## src/rtl/comnet_reg_arbiter_if.sv

```systemverilog
// Register-bus bundle: comnet request/response signals plus the per-slave strobe/response bus.
// master is the arbiter's view; slave is the environment (comnet front end and register slaves).
interface comnet_reg_arbiter_if #(
  parameter int NSLV = 4
);
  logic               wr;
  logic               rd;
  logic [15:0]        addr;
  logic [31:0]        data;
  logic [31:0]        rdata;
  logic               ack;
  logic               nack;
  logic               unknown;
  logic               timeout;
  logic               busy;
  logic [NSLV-1:0]    s_wr;
  logic [NSLV-1:0]    s_rd;
  logic [11:0]        s_addr;
  logic [31:0]        s_wdata;
  logic [NSLV*32-1:0] s_rdata;
  logic [NSLV-1:0]    s_ack;
  logic [NSLV-1:0]    s_nack;

  modport master (
    input  wr, rd, addr, data, s_rdata, s_ack, s_nack,
    output rdata, ack, nack, unknown, timeout, busy, s_wr, s_rd, s_addr, s_wdata
  );

  modport slave (
    output wr, rd, addr, data, s_rdata, s_ack, s_nack,
    input  rdata, ack, nack, unknown, timeout, busy, s_wr, s_rd, s_addr, s_wdata
  );
endinterface

```

## src/rtl/comnet_reg_arbiter.sv

```systemverilog
// Register-bus controller: one comnet wr/rd at a time, strobes slave addr[15:12], returns ack/nack/unknown/timeout.
// Fastest turnaround 4 edges (request E0, response pulse E2..E3); requests arriving while busy are dropped.
module comnet_reg_arbiter #(
  parameter int NSLV    = 4,
  parameter int TIMEOUT = 255
) (
  input  logic                clk,
  input  logic                reset_i,
  comnet_reg_arbiter_if.master bus
);

  localparam int CW = $clog2(TIMEOUT + 1);

  typedef enum logic [1:0] {ST_IDLE, ST_STROBE, ST_WAIT, ST_RESP} state_t;
  typedef enum logic [1:0] {RSP_ACK, RSP_NACK, RSP_UNKNOWN, RSP_TIMEOUT} resp_t;

  typedef struct packed {
    logic        wr;
    logic [3:0]  sel;
    logic [11:0] off;
    logic [31:0] wdata;
  } req_t;

  state_t          r_state, w_state_nxt;
  resp_t           r_resp, w_resp_nxt;
  req_t            r_req;
  logic [CW-1:0]   r_cnt, w_cnt_nxt;
  logic            r_pend_ack, r_pend_nack;
  logic            w_pend_ack_nxt, w_pend_nack_nxt;
  logic [31:0]     r_rdata;
  logic            w_accept, w_rdata_load;
  logic            w_req, w_illegal, w_unknown;
  logic            w_sel_ack, w_sel_nack;
  logic [31:0]     w_sel_rdata;
  logic [NSLV-1:0] w_onehot;

  assign w_req     = bus.wr | bus.rd;
  assign w_illegal = bus.wr & bus.rd;
  assign w_unknown = 32'(bus.addr[15:12]) >= 32'(NSLV);

  // Only the latched slave's response lines are ever looked at.
  always_comb begin
    w_onehot    = '0;
    w_sel_ack   = 1'b0;
    w_sel_nack  = 1'b0;
    w_sel_rdata = '0;
    for (int i = 0; i < NSLV; i++) begin
      if (r_req.sel == 4'(i)) begin
        w_onehot[i] = 1'b1;
        w_sel_ack   = bus.s_ack[i];
        w_sel_nack  = bus.s_nack[i];
        w_sel_rdata = bus.s_rdata[32*i +: 32];
      end
    end
  end

  always_ff @(posedge clk) begin
    if (!reset_i) begin
      r_state <= ST_IDLE;
    end else begin
      r_state <= w_state_nxt;
    end
  end

  always_comb begin
    w_state_nxt     = r_state;
    w_resp_nxt      = r_resp;
    w_cnt_nxt       = r_cnt;
    w_pend_ack_nxt  = r_pend_ack;
    w_pend_nack_nxt = r_pend_nack;
    w_accept        = 1'b0;
    w_rdata_load    = 1'b0;
    case (r_state)
      ST_IDLE: begin
        if (w_req) begin
          w_accept        = 1'b1;
          w_cnt_nxt       = '0;
          w_pend_ack_nxt  = 1'b0;
          w_pend_nack_nxt = 1'b0;
          if (w_illegal) begin
            w_state_nxt = ST_RESP;
            w_resp_nxt  = RSP_NACK;
          end else if (w_unknown) begin
            w_state_nxt = ST_RESP;
            w_resp_nxt  = RSP_UNKNOWN;
          end else begin
            w_state_nxt = ST_STROBE;
          end
        end
      end
      ST_STROBE: begin
        // A response in the strobe cycle is parked and returned from the first WAIT cycle.
        w_state_nxt = ST_WAIT;
        if (w_sel_nack) begin
          w_pend_nack_nxt = 1'b1;
        end else if (w_sel_ack) begin
          w_pend_ack_nxt = 1'b1;
          w_rdata_load   = !r_req.wr;
        end
      end
      ST_WAIT: begin
        w_state_nxt = ST_RESP;
        if (r_pend_nack) begin
          w_resp_nxt = RSP_NACK;
        end else if (r_pend_ack) begin
          w_resp_nxt = RSP_ACK;
        end else if (w_sel_nack) begin
          w_resp_nxt = RSP_NACK;
        end else if (w_sel_ack) begin
          w_resp_nxt   = RSP_ACK;
          w_rdata_load = !r_req.wr;
        end else if (r_cnt == CW'(TIMEOUT - 1)) begin
          w_resp_nxt = RSP_TIMEOUT;
          w_cnt_nxt  = r_cnt + 1'b1;
        end else begin
          w_state_nxt = ST_WAIT;
          w_cnt_nxt   = r_cnt + 1'b1;
        end
      end
      ST_RESP: begin
        w_state_nxt     = ST_IDLE;
        w_cnt_nxt       = '0;
        w_pend_ack_nxt  = 1'b0;
        w_pend_nack_nxt = 1'b0;
      end
      default: w_state_nxt = ST_IDLE;
    endcase
  end

  always_ff @(posedge clk) begin
    if (!reset_i) begin
      r_resp      <= RSP_ACK;
      r_req       <= '0;
      r_cnt       <= '0;
      r_pend_ack  <= 1'b0;
      r_pend_nack <= 1'b0;
      r_rdata     <= '0;
    end else begin
      r_resp      <= w_resp_nxt;
      r_cnt       <= w_cnt_nxt;
      r_pend_ack  <= w_pend_ack_nxt;
      r_pend_nack <= w_pend_nack_nxt;
      if (w_accept) begin
        r_req.wr    <= bus.wr;
        r_req.sel   <= bus.addr[15:12];
        r_req.off   <= bus.addr[11:0];
        r_req.wdata <= bus.data;
      end
      if (w_rdata_load) begin
        r_rdata <= w_sel_rdata;
      end
    end
  end

  assign bus.busy    = (r_state != ST_IDLE);
  assign bus.ack     = (r_state == ST_RESP) && (r_resp == RSP_ACK);
  assign bus.nack    = (r_state == ST_RESP) && (r_resp == RSP_NACK);
  assign bus.unknown = (r_state == ST_RESP) && (r_resp == RSP_UNKNOWN);
  assign bus.timeout = (r_state == ST_RESP) && (r_resp == RSP_TIMEOUT);
  assign bus.s_wr    = (r_state == ST_STROBE && r_req.wr)  ? w_onehot : '0;
  assign bus.s_rd    = (r_state == ST_STROBE && !r_req.wr) ? w_onehot : '0;
  assign bus.s_addr  = r_req.off;
  assign bus.s_wdata = r_req.wdata;
  assign bus.rdata   = r_rdata;

endmodule
```

## src/flat_wrapper.sv

```systemverilog
// flat-port wrapper written by rule: the top's interface ports become plain ports
module comnet_reg_arbiter_flat 
#(
  parameter int NSLV    = 4,
  parameter int TIMEOUT = 255
)
  (clk, reset_i, bus_wr, bus_rd, bus_addr, bus_data, bus_s_rdata, bus_s_ack, bus_s_nack, bus_rdata, bus_ack, bus_nack, bus_unknown, bus_timeout, bus_busy, bus_s_wr, bus_s_rd, bus_s_addr, bus_s_wdata);
  comnet_reg_arbiter_if #(.NSLV(NSLV)) bus_i ();
  input  logic clk;
  input  logic reset_i;
  input wire logic [$bits(bus_i.wr)-1:0] bus_wr;
  input wire logic [$bits(bus_i.rd)-1:0] bus_rd;
  input wire logic [$bits(bus_i.addr)-1:0] bus_addr;
  input wire logic [$bits(bus_i.data)-1:0] bus_data;
  input wire logic [$bits(bus_i.s_rdata)-1:0] bus_s_rdata;
  input wire logic [$bits(bus_i.s_ack)-1:0] bus_s_ack;
  input wire logic [$bits(bus_i.s_nack)-1:0] bus_s_nack;
  output wire logic [$bits(bus_i.rdata)-1:0] bus_rdata;
  output wire logic [$bits(bus_i.ack)-1:0] bus_ack;
  output wire logic [$bits(bus_i.nack)-1:0] bus_nack;
  output wire logic [$bits(bus_i.unknown)-1:0] bus_unknown;
  output wire logic [$bits(bus_i.timeout)-1:0] bus_timeout;
  output wire logic [$bits(bus_i.busy)-1:0] bus_busy;
  output wire logic [$bits(bus_i.s_wr)-1:0] bus_s_wr;
  output wire logic [$bits(bus_i.s_rd)-1:0] bus_s_rd;
  output wire logic [$bits(bus_i.s_addr)-1:0] bus_s_addr;
  output wire logic [$bits(bus_i.s_wdata)-1:0] bus_s_wdata;
  assign bus_i.wr = bus_wr;
  assign bus_i.rd = bus_rd;
  assign bus_i.addr = bus_addr;
  assign bus_i.data = bus_data;
  assign bus_i.s_rdata = bus_s_rdata;
  assign bus_i.s_ack = bus_s_ack;
  assign bus_i.s_nack = bus_s_nack;
  assign bus_rdata = bus_i.rdata;
  assign bus_ack = bus_i.ack;
  assign bus_nack = bus_i.nack;
  assign bus_unknown = bus_i.unknown;
  assign bus_timeout = bus_i.timeout;
  assign bus_busy = bus_i.busy;
  assign bus_s_wr = bus_i.s_wr;
  assign bus_s_rd = bus_i.s_rd;
  assign bus_s_addr = bus_i.s_addr;
  assign bus_s_wdata = bus_i.s_wdata;
  comnet_reg_arbiter #(.NSLV(NSLV), .TIMEOUT(TIMEOUT)) u_core (.clk(clk), .reset_i(reset_i), .bus(bus_i));
endmodule
```

## config.mk

```make
export PLATFORM = ihp-sg13g2
export DESIGN_NAME = comnet_reg_arbiter_flat
export DESIGN_NICKNAME = d
export VERILOG_FILES = /design/src/rtl/comnet_reg_arbiter_if.sv /design/src/rtl/comnet_reg_arbiter.sv /design/src/flat_wrapper.sv
export SDC_FILE = /design/constraint.sdc
export NUM_CORES = 1
export LEC_CHECK = 0
export BUFFER_PORTS_ARGS = -buffer_cell sg13g2_buf_2
export CAP_MARGIN = 20
export CORE_UTILIZATION = 52
export CTS_CLUSTER_DIAMETER = 80
export CTS_CLUSTER_SIZE = 5
export DETAILED_ROUTE_END_ITERATION = 10
export GPL_TIMING_DRIVEN = 0
export MAX_ROUTING_LAYER = Metal4
export PLACE_DENSITY = 0.9
export SLEW_MARGIN = 30
export SYNTH_ARGS = -nofsm -noshare
export SYNTH_HDL_FRONTEND = slang
export SYNTH_SLANG_ARGS = --single-unit
```

## constraint.sdc

```tcl
create_clock -name clk -period 2.6 [get_ports clk]
set_input_delay 0.52 -clock clk [delete_from_list [all_inputs] [get_ports clk]]
set_output_delay 0.52 -clock clk [all_outputs]
set_load 0.005 [all_outputs]
```

Yosys cells after proc, flatten, opt, wreduce, memory -nomap -nowiden
Cells that the tools add are included.
W data, S select, Z words.
- bitwise logic cells: 2
- $lt $le $gt $ge: 1
- reductions and logical operators: 18
- equality and inequality tests: 20
- $add $sub $neg: 1
- multiplexer cells: 55
- operators with widths (operator ; number):
    $mux W32 ; 4
    $mux W8 ; 5
    $mux W2 ; 15
    $pmux W8 S3 ; 1
    $mux W1 ; 23
    $ne A2 B2 Y1 const B ; 5
    $add A8 B1 Y8 const B ; 1
    $eq A2 B2 Y1 const B ; 4
    $eq A4 B2 Y1 const B ; 2
    $eq A8 B8 Y1 const B ; 1
    $mux W4 ; 2
    $pmux W2 S4 ; 1
    $reduce_and A4 Y1 ; 2
    $logic_and A1 B1 Y1 ; 6
    $ne A2 B1 Y1 const B ; 3
    $ne A6 B1 Y1 const B ; 1
    $pmux W1 S3 ; 2
    $reduce_and A6 Y1 ; 1
    $reduce_bool A3 Y1 ; 2
    $eq A2 B1 Y1 const B ; 2
    $eq A4 B1 Y1 const B ; 1
    $ge A4 B3 Y1 const B ; 1
    $logic_not A2 Y1 ; 2
    $logic_not A4 Y1 ; 1
    8 further kinds ; 9
- register bits after elaboration: 95
- output and inout port bits: 89
- logic and storage cells: 107

Longest topological paths before layout
- depth in word-level cells: 10
- mapped depth: 10

Least setup slack after synthesis
Ideal clock, no wire load.
- kind: input to register
- from: in bus_s_ack[3]
- to: reg u_core.r_cnt[7]
- arrival: 1.338 ns
- setup time: 0.120 ns
- slack: 1.142 ns
- cell stages on the path: 7
- buffers on the path: 1
- cell sequence: mux4_1 > o21ai_1 > and3_1 > buf_8 > nand3_1 > xor2_1 > nor2_2
- word-level cells in the longest chain between the ends: 3
- RTL lines (item ; line ; text):
    start: declaration ; flat_wrapper.sv:16 ; input wire logic [$bits(bus_i.s_ack)-1:0] bus_s_ack;
    $mux W1 ; comnet_reg_arbiter.sv:48 ; if (r_req.sel == 4'(i)) begin
    $ne A2 B2 Y1 (no source line) ; -- ;
    $reduce_and A6 Y1 (no source line) ; -- ;
    end signal: assignment ; comnet_reg_arbiter.sv:140 ; r_cnt <= w_cnt_nxt;
    end: declaration ; comnet_reg_arbiter.sv:27 ; logic [CW-1:0] r_cnt, w_cnt_nxt;
No other way between the ends.
A chain may end at the register's enable or synchronous reset.

Worst setup path in the final report
- from: reg u_core.r_req[45] in the netlist's numbering
- to: out bus_s_rd[3]
- word-level cells in the longest chain between the ends: 3
- RTL lines (item ; line ; text):
    start: declaration ; comnet_reg_arbiter.sv:26 ; req_t r_req;
    $eq A4 B2 Y1 ; comnet_reg_arbiter.sv:48 ;
    $mux W1 ; comnet_reg_arbiter.sv:48 ;
    $mux W4 ; comnet_reg_arbiter.sv:161 ; assign bus.s_rd = (r_state == ST_STROBE && !r_req.wr) ? w_onehot : '0;
    end: declaration ; flat_wrapper.sv:25 ; output wire logic [$bits(bus_i.s_rd)-1:0] bus_s_rd;
No other way between the ends.

==> run summary <==
Setup-failing EPs final -> 0
switch share -> 20.5%
worst hold-check slack -> 0.302 ns
crit-path max FO -> 8
Leak -> 358 nW
dpl cells -> 1068
Internal Power -> 0.00296 W
Routed WL -> 27.4 mm
via count -> 5790
Synth Area per Inst -> 14.9 um^2
pin count of the biggest net entering global routing -> 17
H-tree levels -> 4
Setup crit start -> u_core.r_req[45]
post-DR wirelength/cell -> 25.2 um
Initial Util -> 54.0%
global-route wire length before repair -> 39.9 mm
Max rail drop VDD -> 3.83 mV
cts bufs inserted -> 17
CTS root buffer -> buf_4
Cell Area, Synth -> 9770 um^2
final instance area -> 13600 um^2
Worst Path Required -> 2.08 ns
Tap Count -> 0
row cnt -> 35
Clock Sinks -> 95
Critical Path Sink Type -> primary output
sequential area share after synthesis -> 47.7%
Startpoint Class -> register
placed cell areas -> 13300 um^2
1st-pass router iterations -> 4
clock transition at the registers of the reported paths -> 0.04 ns
YS warnings -> 1
global route overflow -> 0
library cells used by synthesis -> 30
Reg power frac -> 57.7%
post-synthesis instance total -> 657
violated checks -> max-fanout violations
Top Family by Delay on Critical Path -> buffers and inverters
HP Start -> u_core.bus.s_wdata[1]
number of global-route vias before repair -> 5892
status -> complete, but fails checks
Die Span Y -> 172 um
Initial DRC Count -> 502
clock share of power -> 22.1%
final hold violations -> 0
final setup TNS -> 0 ns
Worst-Skew Late Latency -> 0.33 ns
switching power -> 0.000762 W
Max Root-Sink Buffers -> 2
pwr dens -> 272 nW/um^2
share of layout cells above drive strength 1 -> 30.2%
max-fanout violation count -> 1
synth-to-layout area growth -> 39.7%
number of diodes -> 0
CP Data Arrival Time -> 1.80 ns
Final Max Tran Viols -> 0
Max-Cap Viols -> 0
GP Congestion -> 0.743
filler instances -> 890
Post-CTS Hold Buffers -> 0
nets -> 1275
RSZ-0062 raised after global routing -> no
Worst Tran Pin Value -> 0.311 ns
area of the die -> 29600 um^2
CP max stage cell -> buf_1
Worst slew margin -> 87.6%
Routed Antenna Nets -> 0
DRC -> 0
crit-path max cell delay -> 0.20 ns
Critical Setup Path Class -> reg2out
fin cells -> 1086
clock skew -> 0.00488 ns
Min-Delay Path Class -> reg2reg
I/O Buffers -> 276
crit-path cells -> buf_8 > buf_2 > buf_1 > and3_1 > buf_1 > buf_2 > buf_1 > nor2b_1 > buf_2
I/O Pins -> 277
flops & latches, synth -> 95
vias per cell -> 5.33
Die X -> 172 um
Setup Fix Bufs, Post-CTS -> 0
Tcrit/Tclk final -> 89.2%
Resized cells post-CTS -> 0
Peak Freq -> 431 MHz
Period minus WS final -> 2.32 ns
reg2reg start -> u_core.r_req[45]
initial antenna violation count -> 0
CP bufs+invs -> 7
Gate power share -> 20.1%
total track usage -> 16.6%
Core Region -> 18100 um^2
DP HPWL -> 23.3 mm
CTS tree -> built
## final timing paths
| check | to | slack, ns | cells past startpoint |
|---|---|---|---|
| worst max-delay path | bus_s_rd[3] | 0.28 | 9 |
| worst min-delay path | u_core.bus.s_wdata[1] | 0.30 | 2 |
| worst max register to register | u_core.bus.rdata[22] | 0.65 | 13 |
| worst min register to register | u_core.bus.s_wdata[1] | 0.30 | 2 |
## worst register-to-register path, stage delays in order, from the launching register on
cell	delay, ns
dfrbpq_1	0.18
buf_8	0.08
buf_2	0.09
buf_1	0.17
nand2_1	0.06
nand3_1	0.08
a21oi_1	0.16
and2_1	0.15
buf_8	0.08
buf_1	0.26
buf_8	0.16
buf_1	0.15
nand2_1	0.11
a21oi_1	0.08
## placed cells by master (no fill, tap or decap), types with 13 or more instances in the layout
| cell | netlist | routed |
|---|---|---|
| buf_8 | 9 | 25 |
| buf_1 | 65 | 106 |
| dfrbpq_1 | 95 | 95 |
| nand2b_1 | 89 | 89 |
| nor2_1 | 14 | 14 |
| a21oi_1 | 90 | 90 |
| a22oi_1 | 65 | 65 |
| o21ai_1 | 13 | 13 |
| nand3_1 | 14 | 14 |
| buf_2 | 15 | 291 |
| tiehi | 1 | 95 |
| nand2_1 | 126 | 126 |
## synth_stat cells
library cell  count  area, um^2
nand2_1         126         914
dfrbpq_1         95        4650
a21oi_1          90         816
nand2b_1         89         807
a22oi_1          65         705
buf_1            65         472
buf_2            15         136
nand3_1          14         127
nor2_1           14         102
o21ai_1          13         118
buf_8             9         212
inv_1             9        49.0
nor2b_1           8        72.6
buf_4             7         102
nor3_1            6        54.4
and2_1            5        45.4
and3_1            5        63.5
nand4_1           3        32.7
nor4_1            3        32.7
a21o_1            2        25.4
mux4_1            2        76.2
nand3b_1          2        25.4
nor3_2            2        32.7
or2_1             2        18.1
and4_1            1        14.5
nor2_2            1        10.9
nor2b_2           1        12.7
or3_1             1        12.7
tiehi             1        7.26
xor2_1            1        14.5
## cells by family after synthesis
| family | share of synthesized area [%] |
|---|---|
| muxes | 0.780 |
| DFF | 47.7 |
| AOI/OAI and AO/OA | 17.0 |
| buffers and inverters | 9.94 |
| other | 0.0743 |
| xor gates and xnor gates | 0.149 |
| and+or+nand+nor | 24.4 |
## power by group through the flow
stage | clock, W | combinational (W) | sequential, W
2_1_floorplan | 0 | 0.000436 | 0.00216
3_3_place_gp | 0 | 0.000698 | 0.00216
3_5_place_dp | 0 | 0.000738 | 0.00217
4_1_cts | 0.000839 | 0.000741 | 0.00215
5_1_grt | 0.000889 | 0.000820 | 0.00215
6_report | 0.000822 | 0.000749 | 0.00215
## area by class of cell
type                    instances  area (um^2)  share of cell area, %
repair buffers                317         2800                   20.5
inverters                       9         49.0                  0.359
clock inverters                 1         5.44                 0.0399
clock buffers                  17          392                   2.87
plain buffers                  96          922                   6.75
multi-input cells             456         4140                   30.3
tie cells                      95          689                   5.05
flip-flops and latches         95         4650                   34.1
## flip-flops by register name (all words and copies together), names as in the netlist
name / count
u_core.r_pend_nack: 1
u_core.r_state: 2
u_core.bus.rdata: 32
u_core.r_cnt: 8
u_core.r_req: 5
u_core.bus.s_wdata: 32
u_core.bus.s_addr: 12
u_core.r_pend_ack: 1
u_core.r_resp: 2
## layer usage
layer   track usage, %  wire length [um]  part of all wire [%]  up-vias
Metal5               -                 0                     0        -
Metal4           0.445              1480                   5.4        0
Metal3            20.4             13600                    50      211
Metal2            28.0             12300                    45     2546
Metal1               -                 -                     -     3033
## through the flow
stage	utilization (%)	worst slack (ns)	total power, W
2_1_floorplan	-	1.14	0.00259
3_3_place_gp	71.6	0.943	0.00286
3_5_place_dp	73.2	0.516	0.00291
4_1_cts	75.4	0.263	0.00373
5_1_grt	75.4	0.163	0.00386
6_report	75.4	0.282	0.00372
(Power assumes the default switching activity.)
